**src/rtl/puzzle_move_ctrl.sv**
```systemverilog
// puzzle_move_ctrl: applies one slide move of the 3x3 sliding puzzle to an
// external 256x8 register file. Reads the blank position and depth counters,
// validates the move, swaps the blank with its neighbour and then commits the
// new position and move count. Owns the register file ports while busy.
module puzzle_move_ctrl #(
  parameter logic [7:0] POS_ADDR   = 8'h03,
  parameter logic [7:0] COUNT_ADDR = 8'h0B,
  parameter logic [7:0] MAXD_ADDR  = 8'h0C,
  parameter logic [7:0] BOARD_BASE = 8'h10,
  parameter logic [7:0] BLANK_CODE = 8'h00
) (
  input  logic       clk,
  input  logic       rst_n,
  input  logic       start,
  input  logic [1:0] dir,
  input  logic [7:0] rf_outa,
  input  logic [7:0] rf_outb,
  output logic [7:0] rf_src0,
  output logic [7:0] rf_src1,
  output logic [7:0] rf_dst,
  output logic       rf_we,
  output logic [7:0] rf_data,
  output logic       busy,
  output logic       done,
  output logic [1:0] status,
  output logic [3:0] blank_pos
);

  localparam logic [3:0] S_IDLE     = 4'd0;
  localparam logic [3:0] S_RD_POS   = 4'd1;
  localparam logic [3:0] S_RD_LIM   = 4'd2;
  localparam logic [3:0] S_RD_TILE  = 4'd3;
  localparam logic [3:0] S_WR_TILE  = 4'd4;
  localparam logic [3:0] S_WR_BLANK = 4'd5;
  localparam logic [3:0] S_WR_POS   = 4'd6;
  localparam logic [3:0] S_WR_CNT   = 4'd7;
  localparam logic [3:0] S_DONE     = 4'd8;

  localparam logic [1:0] DIR_UP    = 2'd0;
  localparam logic [1:0] DIR_RIGHT = 2'd1;
  localparam logic [1:0] DIR_DOWN  = 2'd2;
  localparam logic [1:0] DIR_LEFT  = 2'd3;

  localparam logic [1:0] ST_OK      = 2'd0;
  localparam logic [1:0] ST_ILLEGAL = 2'd1;
  localparam logic [1:0] ST_DEPTH   = 2'd2;
  localparam logic [1:0] ST_BADPOS  = 2'd3;

  logic [3:0] state_q, state_d;
  logic [1:0] dir_q, dir_d;
  logic [3:0] p_q, p_d;          // blank position before the move
  logic [3:0] np_q, np_d;        // blank position after the move
  logic [7:0] cnt_q, cnt_d;
  logic [7:0] tile_q, tile_d;
  logic [1:0] status_q, status_d;
  logic [3:0] blank_pos_q, blank_pos_d;

  // Column of the freshly read position (only meaningful when it is 0..8)
  logic [3:0] rd_p;
  logic [1:0] rd_col;
  logic       rd_illegal;
  logic [3:0] rd_np;

  // Decode the read position into column, legality and target cell
  always_comb begin
    rd_p = rf_outa[3:0];
    case (rd_p)
      4'd0, 4'd3, 4'd6: rd_col = 2'd0;
      4'd1, 4'd4, 4'd7: rd_col = 2'd1;
      default:          rd_col = 2'd2;
    endcase
    rd_illegal = 1'b0;
    rd_np      = rd_p;
    case (dir_q)
      DIR_UP: begin
        rd_illegal = (rd_p < 4'd3);
        rd_np      = rd_p - 4'd3;
      end
      DIR_RIGHT: begin
        rd_illegal = (rd_col == 2'd2);
        rd_np      = rd_p + 4'd1;
      end
      DIR_DOWN: begin
        rd_illegal = (rd_p > 4'd5);
        rd_np      = rd_p + 4'd3;
      end
      default: begin
        rd_illegal = (rd_col == 2'd0);
        rd_np      = rd_p - 4'd1;
      end
    endcase
  end

  // Next-state and latched-value logic for the move sequencer
  always_comb begin
    state_d     = state_q;
    dir_d       = dir_q;
    p_d         = p_q;
    np_d        = np_q;
    cnt_d       = cnt_q;
    tile_d      = tile_q;
    status_d    = status_q;
    blank_pos_d = blank_pos_q;
    case (state_q)
      S_IDLE: begin
        if (start) begin
          dir_d   = dir;
          state_d = S_RD_POS;
        end
      end
      S_RD_POS: begin
        p_d = rd_p;
        if (rf_outa > 8'd8) begin
          status_d = ST_BADPOS;
          state_d  = S_DONE;
        end else if (rd_illegal) begin
          status_d = ST_ILLEGAL;
          state_d  = S_DONE;
        end else begin
          np_d    = rd_np;
          state_d = S_RD_LIM;
        end
      end
      S_RD_LIM: begin
        cnt_d = rf_outa;
        if (rf_outa >= rf_outb) begin
          status_d = ST_DEPTH;
          state_d  = S_DONE;
        end else begin
          state_d = S_RD_TILE;
        end
      end
      S_RD_TILE: begin
        tile_d  = rf_outa;
        state_d = S_WR_TILE;
      end
      S_WR_TILE:  state_d = S_WR_BLANK;
      S_WR_BLANK: state_d = S_WR_POS;
      S_WR_POS:   state_d = S_WR_CNT;
      S_WR_CNT: begin
        status_d    = ST_OK;
        blank_pos_d = np_q;
        state_d     = S_DONE;
      end
      S_DONE:  state_d = S_IDLE;
      default: state_d = S_IDLE;
    endcase
  end

  // Register file port decode, driven purely from state and latched values
  always_comb begin
    rf_src0 = 8'd0;
    rf_src1 = 8'd0;
    rf_dst  = 8'd0;
    rf_we   = 1'b0;
    rf_data = 8'd0;
    case (state_q)
      S_RD_POS: rf_src0 = POS_ADDR;
      S_RD_LIM: begin
        rf_src0 = COUNT_ADDR;
        rf_src1 = MAXD_ADDR;
      end
      S_RD_TILE: rf_src0 = BOARD_BASE + {4'd0, np_q};
      S_WR_TILE: begin
        rf_we   = 1'b1;
        rf_dst  = BOARD_BASE + {4'd0, p_q};
        rf_data = tile_q;
      end
      S_WR_BLANK: begin
        rf_we   = 1'b1;
        rf_dst  = BOARD_BASE + {4'd0, np_q};
        rf_data = BLANK_CODE;
      end
      S_WR_POS: begin
        rf_we   = 1'b1;
        rf_dst  = POS_ADDR;
        rf_data = {4'd0, np_q};
      end
      S_WR_CNT: begin
        rf_we   = 1'b1;
        rf_dst  = COUNT_ADDR;
        rf_data = cnt_q + 8'd1;
      end
      default: ;
    endcase
  end

  // State registers with synchronous active-low reset
  always_ff @(posedge clk) begin
    if (!rst_n) begin
      state_q     <= S_IDLE;
      dir_q       <= 2'd0;
      p_q         <= 4'd0;
      np_q        <= 4'd0;
      cnt_q       <= 8'd0;
      tile_q      <= 8'd0;
      status_q    <= ST_OK;
      blank_pos_q <= 4'd0;
    end else begin
      state_q     <= state_d;
      dir_q       <= dir_d;
      p_q         <= p_d;
      np_q        <= np_d;
      cnt_q       <= cnt_d;
      tile_q      <= tile_d;
      status_q    <= status_d;
      blank_pos_q <= blank_pos_d;
    end
  end

  assign busy      = (state_q != S_IDLE);
  assign done      = (state_q == S_DONE);
  assign status    = status_q;
  assign blank_pos = blank_pos_q;

endmodule

```
**config.mk**
```make
export PLATFORM = ihp-sg13g2
export DESIGN_NAME = puzzle_move_ctrl
export DESIGN_NICKNAME = d
export VERILOG_FILES = /design/src/rtl/puzzle_move_ctrl.sv
export SDC_FILE = /design/constraint.sdc
export NUM_CORES = 1
export LEC_CHECK = 0
export BUFFER_PORTS_ARGS = -buffer_cell sg13g2_buf_2
export CORE_UTILIZATION = 43
export DETAILED_ROUTE_END_ITERATION = 12
export GPL_TIMING_DRIVEN = 0
export PLACE_DENSITY = 0.7
export RECOVER_POWER = 50
export SYNTH_ARGS = -nofsm -noshare
export SYNTH_HDL_FRONTEND = slang
export SYNTH_SLANG_ARGS = --single-unit
```
**constraint.sdc**
```tcl
create_clock -name clk -period 3.35 [get_ports clk]
set_input_delay 0.1675 -clock clk [delete_from_list [all_inputs] [get_ports clk]]
set_output_delay 0.1675 -clock clk [all_outputs]
set_load 0.01 [all_outputs]
```
=== Word level (Yosys, flattened, before mapping) ===
Index checks and enable logic that the tools add are counted.

* Register bits after elaboration: 36
* Bits in latches: 0
* Bits in writable memories: 0
* ROM bits: 0
* Input bits: 21
* Output and inout bits: 41
* Word-level logic and storage cells: 69
* Memories kept: 0

* Add/sub/neg operators: 7
* $mul: 0
* Divide/modulo/power cells: 0
* Magnitude comparators: 4
* Equal/unequal tests: 19
* Shift-type cells: 0
* Mux-type cells: 17
* Bitwise operators: 2
* Reductions and logical operators: 12

{| class="wikitable"
|+ Operators by type and width
! kind !! count
|-
| 4-bit one-hot mux with 8 select lines || 1
|-
| 4-bit by 3-bit equality test with 1-bit output, second input constant || 7
|-
| 6-bit one-hot mux with 4 select lines || 1
|-
| 8-bit one-hot mux with 3 select lines || 1
|-
| 4-bit two-way mux || 5
|-
| 6-bit one-hot mux with 3 select lines || 1
|-
| 5-bit by 4-bit adder with 6-bit output, first input constant || 2
|-
| 4-bit by 2-bit equality test with 1-bit output, second input constant || 3
|-
| 4-bit one-hot mux with 3 select lines || 1
|-
| 8-bit by 1-bit adder with 8-bit output, second input constant || 1
|-
| 4-bit by 1-bit equality test with 1-bit output, second input constant || 2
|-
| 8-bit greater-or-equal comparator || 1
|-
| 8-bit by 4-bit > comparator with 1-bit output, second input constant || 1
|-
| 4-bit logical NOT || 2
|-
| 2-bit two-way mux || 3
|-
| 2-bit one-hot mux with 3 select lines || 1
|-
| 3-bit AND reduction || 2
|-
| 3-bit OR reduction || 2
|-
| 4-bit by 1-bit adder with 4-bit output, second input constant || 1
|-
| 4-bit by 2-bit adder with 4-bit output, second input constant || 1
|-
| 2-bit equality test, second input constant || 2
|-
| 4-bit equality test, second input constant || 1
|-
| 4-bit by 3-bit > comparator with 1-bit output, second input constant || 1
|-
| 2-bit logical NOT || 2
|-
| other kinds (14) || 16
|}

=== Depth between registers and ports, before layout ===
Gate-level depths: netlist of run 1.

* Word-level depth: 8
* Mapped depth: 8
* Gate-level depth less buffers: 6

=== Worst setup path after synthesis of run 1 ===
No wires, ideal clock.

* Kind: reg-to-reg
* Start point: reg dir_q[1]
* End point: reg status_q[1] (netlist: status[1])
* Setup time: 0.122 ns
* Data arrival time: 1.152 ns
* Required time: 3.228 ns
* Setup slack: 2.076 ns
* Cell stages (with the launch flop): 8
* Path buffers: 1
* Clock period less this slack: 1.274 ns
* Path through: dfrbpq_1 buf_16 nor2b_2 a221oi_1 a221oi_1 nor4_2 nand3b_1 mux2_1

* Longest elaborated chain between the ends: 4
* Elaborated cells on any way between the ends: 6
* Those cells by class: eq/ne: 3; mux: 1; reduce/logical: 2

{| class="wikitable"
|+ Ends and longest elaborated chain
! element !! line !! source
|-
| start, declared || 50 || <nowiki>logic [1:0] dir_q, dir_d;</nowiki>
|-
| start signal, assigned || 201 || <nowiki>dir_q <= dir_d;</nowiki>
|-
| 2-bit equality test (tied with other cells) || 74 || <nowiki>case (dir_q)</nowiki>
|-
| 1-bit one-hot mux with 3 select lines * || 74 ||
|-
| 3-bit inequality test (no source line) * || n/a ||
|-
| 3-bit AND reduction (no source line) * || n/a ||
|-
| end signal, assigned || 206 || <nowiki>status_q <= status_d;</nowiki>
|-
| end, declared || 55 || <nowiki>logic [1:0] status_q, status_d;</nowiki>
|}

Mark *: on every way between the ends. The rest lies on a longest branch, timed or not.
A chain may end at the register's enable or synchronous reset.

=== Final worst setup path of run 1 ===
* Start point: reg state_q[0]
* End point: reg status_q[1] (netlist: status[1])

* Longest elaborated chain between the ends: 3
* Elaborated cells on any way between the ends: 8
* Those cells by class: eq/ne: 5; mux: 1; reduce/logical: 2

{| class="wikitable"
|+ Ends and longest elaborated chain
! element !! line !! source
|-
| start, declared || 49 || <nowiki>logic [3:0] state_q, state_d;</nowiki>
|-
| start signal, assigned || 200 || <nowiki>state_q <= state_d;</nowiki>
|-
| 4-bit by 1-bit equality test with 1-bit output (tied with other cells) || 104 || <nowiki>case (state_q)</nowiki>
|-
| 3-bit inequality test (no source line) (tied with other cells) || n/a ||
|-
| 3-bit AND reduction (no source line) || n/a ||
|}

Parallel ways exist; a longest one is shown, timed or not.

==> summary.txt, run 1 <==
footprint of the multi-input gates - 2190 um2
VDD IR-drop max - 0.00190 V
worst skew pair latency - 0.23 ns
highest routed metal layer - Metal5
IO Count - 62
first-pass GRT wire length - 15200 um
setup tns final - 0 ns
vias - 2334
top post-synthesis cells by area - dfrbpq_1 40%, nand2_1 7.6%, a21oi_1 6.2%
Lkg Pwr - 293 nW
DRC viols - 0
# nets final - 451
gr usage total - 7.53%
DP Wirelength - 8160 um
unrepaired setup endpoints after global routing - no
Synth Warn # - 1
max-fanout violation count - 0
CTS tree - built
run status - finished clean
Core Util, Final - 54.2%
crit-path max FO - 8
remaining antenna violation count after routing - 0
routed wl Metal4 - 144 um
post-synthesis cell count - 309
CTS Hold Buffers Added - 0
post-route cell area - 5350 um2
post-synth cell types - 35
ys flop type - dfrbpq_1
Fin Clk Skew - 0.00519 ns
Crit. End Element - flop
total CTS buffers - 9
PostCTS Resize Cnt - 0
row cnt - 26
Max-cap violations - 0
HP Class - in -> reg
worst hold slack - 0.127 ns
WP data required - 3.46 ns
most frequent cell after synthesis - nand2_1
DIE AREA - 18400 um2
clock slew at reported path FFs - 0.04 ns
worst stage delay on the critical path - 0.41 ns
register area - 1760 um2
ant diodes - 0
Slew Limit Fails - 0
endpoints failing hold - 0
initial antenna violation count - 0
vias in the first global route - 2350
die width - 136 um
area of placed instances - 5250 um2
CP cell instances - buf_1 -> buf_1 -> inv_8 -> buf_1 -> nor2_1 -> nand2_1 -> nor4_2 -> nand3b_1 -> mux2_1
critical path's most frequent cell - buf_1
largest net degree at the start of global routing - 9
Iter 0 DRT Violations - 198
area grow syn2layout - 22.5%
crit path DAT - 2.20 ns
Buffers on Ports - 49
Routed WL - 9880 um
Post-CTS Setup Repair Bufs - 0
TritonRoute pass-1 iters - 4
Clock Tree Buf Depth - 2
Cell Area, Synth - 4370 um2
grt total ovfl - 0
post-DR wirelength/cell - 22.9 um
Rel. slew slack - 83.9%
synth cell count leaders - 46 x nand2_1, 36 x dfrbpq_1, 36 x nor2_1
crit path max-delay cell type - nor4_2
fill count - 625
Synth Area per Inst - 14.1 um2
WL Metal2 - 5430 um
layout cell share with drive strength beyond 1 - 13.0%
Worst setup SP type - flop
Metal3 WL - 4290 um
fmax - 478 MHz
endpoints failing setup - 0
Worst Max-Slew Pin Slew - 0.404 ns
root buf cell - buf_4
total power - 915 uW
area leader, netlist - dfrbpq_1
htree depth - 3
FF-to-FF setup slack - 1.26 ns
core area - 9860 um2
Synth Register Bits - 36
Initial Utilization - 44.3%
post-synth top area share - 40.4%
vias per cell - 5.40
pwr/cell area - 171 nW/um2
Period minus WS final - 2.09 ns
CTS Sinks - 36
sequential area share after synthesis - 40.4%
DIE HEIGHT - 136 um
critical path class - reg -> reg
fin crit share - 62.4%
GP Congestion - 0.513
TAP cells - 0
area by class of cell:
type                            instances  share of cell area (%)
Multi-Input combinational cell        226                    41.0
Sequential cell                        36                    33.0
Timing Repair Buffer                   64                    9.77
Tie cell                               48                    6.52
Buffer                                 26                    4.68
Clock buffer                            9                    2.44
Inverter                               19                    2.17
Clock inverter                          4                   0.407
kinds of logic (layout without fill, tap and decap cells):
logic type             Yosys count  after routing  synth area share [%]
flip-flops                      36             36                  40.4
XOR/XNOR                        12             12                  3.99
other                            2             48                 0.333
multiplexers                    11             11                  4.74
buffers and inverters           45            122                  8.77
AND/OR/NAND/NOR                142            142                  27.5
AO/OA/AOI/OAI                   61             61                  14.3
placed cells by master, fill, tap and decap left out, types with 8 or more instances in the layout:
cell,n
a22oi_1,8
a21oi_1,30
o21ai_1,12
buf_1,52
dfrbpq_1,36
nand2_1,47
nor2_1,38
a221oi_1,8
buf_4,9
tielo,12
nand3_1,12
tiehi,36
nor2b_1,12
buf_2,36
inv_1,22
stage by stage:
stage / instances / setup WS [ns]
6_report: 432 / 1.26
3_3_place_gp: 404 / 1.84
2_1_floorplan: 355 / 2.08
3_5_place_dp: 419 / 1.51
5_1_grt: 432 / 1.08
4_1_cts: 432 / 1.38
layer usage:
layer | vias to the layer above | global-route usage, %
Metal1 | 1262 | -
Metal2 | 1031 | 19.7
Metal3 | 36 | 11.4
Metal4 | 5 | 0
Metal5 | - | 0
sequential cells by signal, summed over array words and instances, names as in the netlist:
register   cells
p_q            4
dir_q          2
cnt_q          8
tile_q         8
state_q        4
blank_pos      4
np_q           4
status         2
critical path, delay by kind of cell, from the launching register on:
| kind | cells | cell delay [ns] |
|---|---|---|
| simple gates | 4 | 1.08 |
| buf+inv | 4 | 0.55 |
| mux | 1 | 0.18 |
| flops | 1 | 0.17 |
final timing paths:
path,startpoint,to,cells past startpoint
worst max-delay path,state_q[0],status[1],9
worst min-delay path,rf_outa[5],cnt_q[5],3
worst max register to register,state_q[0],status[1],9
worst min register to register,blank_pos[2],blank_pos[2],2
power by group:
group,internal [mW],switching (mW)
Combinational,0.0461,0.0623
Clock,0.102,0.105
Sequential,0.594,0.00527
Power figures use the tool's default switching activity.
==> inputs of run 2 (changes only) <==
--- a/config.mk
+++ b/config.mk
@@ -9,7 +9,7 @@
 export CORE_UTILIZATION = 43
 export DETAILED_ROUTE_END_ITERATION = 12
 export GPL_TIMING_DRIVEN = 0
-export PLACE_DENSITY = 0.7
+export PLACE_DENSITY = 0.73
 export RECOVER_POWER = 50
 export SYNTH_ARGS = -nofsm -noshare
 export SYNTH_HDL_FRONTEND = slang
==> constraint.sdc (replaced) <==
create_clock -name clk -period 1.9 [get_ports clk]
set_input_delay 0.095 -clock clk [delete_from_list [all_inputs] [get_ports clk]]
set_output_delay 0.095 -clock clk [all_outputs]
set_load 0.01 [all_outputs]
==> run 2 against run 1 <==
Effect of this change: clock skew fell by 0.00097 ns; worst setup slack got worse by 1.1 ns; clock power rose by 76%; die area did not move; worst hold slack got worse by 0.062 ns; cell area rose by 1.1%; power rose by 77%; combinational power rose by 82%; utilization rose by 0.61 points; largest cell class unchanged.
==> summary.txt, run 2 (synthesized netlist as in run 1, its figures left out) <==
row cnt - 26 (unchanged)
post-DR wirelength/cell - 23.0 um (+0.38%)
first-pass GRT wire length - 15900 um (+4.7%)
crit-path max FO - 8 (unchanged)
TAP cells - 0 (unchanged)
grt total ovfl - 0 (unchanged)
setup tns final - 0 ns (unchanged)
GP Congestion - 0.504 (-1.7%)
DP Wirelength - 8140 um (-0.19%)
Iter 0 DRT Violations - 195 (-1.5%)
Largest regs - cnt_q (8), tile_q (8)
HP Class - in -> reg
area grow syn2layout - 23.9%
largest net degree at the start of global routing - 9 (unchanged)
run status - finished clean
total power - 1.62 mW (+77%)
total CTS buffers - 9 (unchanged)
layout cell share with drive strength beyond 1 - 14.9% (+1.9 points)
initial antenna violation count - 0 (unchanged)
vias - 2386 (+2.2%)
vias per cell - 5.46 (+1.1%)
footprint of the multi-input gates - 2210 um2 (+0.66%)
CTS tree - built
Initial Utilization - 44.3% (unchanged)
fmax - 585 MHz
clock slew at reported path FFs - 0.04 ns (about the same)
commonest non-fill, non-tap cells in the layout - 52 x buf_1, 45 x nand2_1, 41 x buf_2
vias in the first global route - 2509 (+6.8%)
register area - 1760 um2 (unchanged)
VDD IR-drop max - 0.00249 V (+32%)
worst skew pair latency - 0.23 ns (about the same)
Routed WL - 10000 um (+1.5%)
Worst setup SP type - flop
endpoints failing hold - 0 (unchanged)
endpoints failing setup - 0 (unchanged)
gr usage total - 7.79% (+0.27 points)
Metal3 WL - 4440 um (+3.4%)
worst slack, placed - 0.00106 ns (-1.50 ns)
# nets final - 456 (+1.1%)
WL Metal2 - 5150 um (-5.2%)
root buf cell - buf_4
TritonRoute pass-1 iters - 4 (unchanged)
ant diodes - 0 (unchanged)
htree depth - 3 (unchanged)
commonest non-fill, non-tap cell in the layout - buf_1
WP data required - 1.80 ns (-1.66 ns)
DRC viols - 0 (unchanged)
die width - 136 um (unchanged)
DIE HEIGHT - 136 um (unchanged)
Clock Tree Buf Depth - 2 (unchanged)
IO Count - 62 (unchanged)
Period minus WS final - 1.71 ns
CTS Sinks - 36 (unchanged)
pwr/cell area - 299 nW/um2 (+75%)
Lkg Pwr - 290 nW (-0.92%)
remaining antenna violation count after routing - 0 (unchanged)
max-fanout violation count - 0 (unchanged)
Crit. End Element - primary output
Max-cap violations - 0 (unchanged)
fill count - 614 (-1.8%)
CTS Hold Buffers Added - 0 (unchanged)
core area - 9860 um2 (unchanged)
routed wl Metal4 - 441 um (+210%)
Buffers on Ports - 49 (unchanged)
Final Worst Setup Slack - 0.191 ns (-1.07 ns)
crit path DAT - 1.61 ns (-0.59 ns)
Fin Clk Skew - 0.00422 ns (-0.000975 ns)
Worst Max-Slew Pin Slew - 0.307 ns (-0.0973 ns)
Slew Limit Fails - 0 (unchanged)
fin crit share - 89.9%
Rel. slew slack - 87.8% (+3.9 points)
post-route cell area - 5410 um2 (+1.1%)
DIE AREA - 18400 um2 (unchanged)
critical path class - reg -> out
area of placed instances - 5250 um2 (unchanged)
unrepaired setup endpoints after global routing - no
Core Util, Final - 54.8% (+0.61 points)
[run 2: changes by cell type in the layout (fill, tap and decap cells not counted)]
| cell | before | now |
|---|---|---|
| buf_2 | 36 | 41 |
| nand2_1 | 47 | 45 |
| nand2_2 | 0 | 2 |
| nor2_1 | 38 | 36 |
| nor2_2 | 1 | 3 |
[run 2: through the flow]
step,hold slack [ns],std cells
floorplan,0.182,355
detailed placement,0.288,419
CTS,0.0554,435
global route,0.0416,437
global placement,0.286,404
finish,0.0650,437
[run 2: critical path, cell delays in order (launching register included)]
cell	delay, ns
dfrbpq_1	0.17
buf_1	0.09
buf_2	0.16
inv_8	0.04
buf_1	0.15
nor2_2	0.15
nand2_2	0.15
buf_1	0.14
buf_2	0.13
nor2_1	0.09
buf_2	0.11
[run 2: path summary, 6_finish.rpt]
| check | to | slack (ns) | startpoint | cells after the start |
|---|---|---|---|---|
| max | rf_src0[2] | 0.19 | state_q[0] | 10 |
| min | cnt_q[6] | 0.06 | rf_outa[6] | 3 |
| max reg2reg | np_q[2] | 0.22 | state_q[0] | 10 |
| min reg2reg | blank_pos[1] | 0.30 | blank_pos[1] | 2 |
[run 2: what timing repair did]
action,in CTS,in global routing
setup buffers,3,2
resized for setup,1,3
pin swaps,1,1
endpoints found under the setup margin,2,3
[run 2: cell type report]
class	count	share of cell area (%)
Multi-Input combinational cell	226	40.8
Sequential cell	36	32.6
Timing Repair Buffer	69	10.5
Tie cell	48	6.44
Buffer	26	4.63
Clock buffer	9	2.42
Inverter	19	2.15
Clock inverter	4	0.403
[run 2: routing by layer]
layer	share of wire, %	up-vias	global-route usage (%)
Metal1	-	1269	-
Metal5	0	-	0
Metal4	4.4	0	0.128
Metal3	44	61	12.5
Metal2	51	1056	19.3
[run 2: power breakdown]
| group | total (mW) | internal [mW] | switching, mW |
|---|---|---|---|
| sequential | 1.06 | 1.05 | 0.00941 |
| clock | 0.364 | 0.180 | 0.184 |
| combinational | 0.197 | 0.0840 | 0.113 |
==> inputs of run 3 (changes only) <==
==> constraint.sdc (replaced) <==
create_clock -name clk -period 1.9 [get_ports clk]
set_input_delay 0.095 -clock clk [delete_from_list [all_inputs] [get_ports clk]]
set_output_delay 0.095 -clock clk [all_outputs]
set_load 0.05 [all_outputs]
==> run 3 against run 2 <==
Effect of this change: die area stayed put; power increased by 2.7%; fmax is 1.6% lower; clock-buffer cell count is the same; highest routed layer unchanged; clock skew hardly changed; wire length up 0.21%; largest cell class unchanged; utilization up 0.52 points; clock power is essentially flat.
==> summary.txt, run 3 (synthesized netlist as in run 1, its figures left out) <==
run status - finished clean
Routed WL - 10100 um (+0.21%)
crit-path max FO - 8 (unchanged)
endpoints failing setup - 0 (unchanged)
die width - 136 um (unchanged)
crit path DAT - 1.64 ns (+0.03 ns)
DIE AREA - 18400 um2 (unchanged)
Slew Limit Fails - 0 (unchanged)
Fin Clk Skew - 0.00418 ns (-0.0000367 ns)
CTS Hold Buffers Added - 0 (unchanged)
CTS tree - built
vias per cell - 5.42 (-0.72%)
Worst Max-Slew Pin Slew - 0.306 ns (-0.00144 ns)
# nets final - 461 (+1.1%)
pwr/cell area - 304 nW/um2 (+1.8%)
Iter 0 DRT Violations - 231 (+18%)
WP data required - 1.80 ns (about the same)
vias - 2396 (+0.42%)
DP Wirelength - 8140 um (unchanged)
Core Util, Final - 55.4% (+0.52 points)
htree depth - 3 (unchanged)
clock slew at reported path FFs - 0.04 ns (about the same)
endpoints failing hold - 0 (unchanged)
vias in the first global route - 2485 (-0.96%)
area grow syn2layout - 25.0%
post-DR wirelength/cell - 22.7 um (-0.92%)
worst skew pair latency - 0.22 ns (about the same)
DIE HEIGHT - 136 um (unchanged)
grt total ovfl - 0 (unchanged)
layout cell share with drive strength beyond 1 - 14.7% (-0.17 points)
Lkg Pwr - 288 nW (-0.71%)
fin crit share - 91.4% (+1.4 points)
root buf cell - buf_4
fmax - 576 MHz (-1.6%)
total CTS buffers - 9 (unchanged)
Initial Utilization - 44.3% (unchanged)
VDD IR-drop max - 0.00251 V (+0.79%)
commonest non-fill, non-tap cells in the layout - 57 x buf_1, 45 x nand2_1, 40 x buf_2
GP Congestion - 0.504 (unchanged)
Rel. slew slack - 87.8% (about the same)
Crit. End Element - primary output
first-pass GRT wire length - 15800 um (-0.63%)
Clock Tree Buf Depth - 2 (unchanged)
Buffers on Ports - 49 (unchanged)
initial antenna violation count - 0 (unchanged)
Worst setup SP type - flop
gr usage total - 7.75% (-0.039 points)
commonest non-fill, non-tap cell in the layout - buf_1
unrepaired setup endpoints after global routing - no
setup tns final - 0 ns (unchanged)
CTS Sinks - 36 (unchanged)
TAP cells - 0 (unchanged)
row cnt - 26 (unchanged)
largest net degree at the start of global routing - 9 (unchanged)
HP Class - in -> reg
max-fanout violation count - 0 (unchanged)
remaining antenna violation count after routing - 0 (unchanged)
critical path class - reg -> out
core area - 9860 um2 (unchanged)
Max-cap violations - 0 (unchanged)
ant diodes - 0 (unchanged)
IO Count - 62 (unchanged)
DRC viols - 0 (unchanged)
Largest regs - cnt_q (8), tile_q (8)
TritonRoute pass-1 iters - 6 (+2)
Period minus WS final - 1.74 ns (+0.0270 ns)
[run 3: area by class of cell]
type / count / area [um2]
plain buffers: 26 / 267
inverters: 19 / 116
fillers: 611 / 4400
tie cells: 48 / 348
clock buffers: 9 / 131
clock inverters: 4 / 21.8
flip-flops and latches: 36 / 1760
multi-input cells: 226 / 2210
repair buffers: 74 / 602
[run 3: critical path: stages, from the launching register on]
cell and delay, ns:
dfrbpq_1 0.19, buf_8 0.08, buf_2 0.14, inv_8 0.04
buf_1 0.15, nor2_2 0.15, nand2_2 0.13, buf_1 0.14
buf_2 0.13, nor2_1 0.09, buf_2 0.17
[run 3: stage by stage]
stage	hold WS (ns)	cells	setup WS [ns]	total power, mW	area, um2
2_1_floorplan	0.182	355	0.591	1.24	4700
3_3_place_gp	0.286	404	0.386	1.30	5140
3_5_place_dp	0.288	419	0.00106	1.31	5250
4_1_cts	0.0554	432	0.0239	1.67	5410
5_1_grt	0.0416	442	0.0275	1.73	5460
6_report	0.0682	442	0.164	1.66	5460
[run 3: path summary, 6_finish.rpt]
check	cells past startpoint	from	slack, ns	end
max	10	state_q[0]	0.16	rf_src0[2]
min	3	rf_outa[6]	0.07	cnt_q[6]
max reg2reg	9	dir_q[1]	0.20	status[0]
min reg2reg	2	blank_pos[1]	0.30	blank_pos[1]
[run 3: per-layer routing]
metal	global-route usage [%]	wire length [um]	part of all wire [%]
Metal5	0	0	0
Metal4	0.128	338	3.4
Metal3	12.5	4450	44
Metal2	19.2	5260	52
[run 3: timing repair]
action	CTS	global route
pin swaps	0	2
hold endpoints to repair	0	0
cloned	0	0
gates resized for setup	2	2
endpoints found under the setup margin	2	5
setup buffers	0	10
[run 3: power breakdown]
| part | switching (mW) | internal, mW |
|---|---|---|
| logic | 0.153 | 0.0874 |
| registers | 0.00993 | 1.05 |
| clock network | 0.183 | 0.180 |
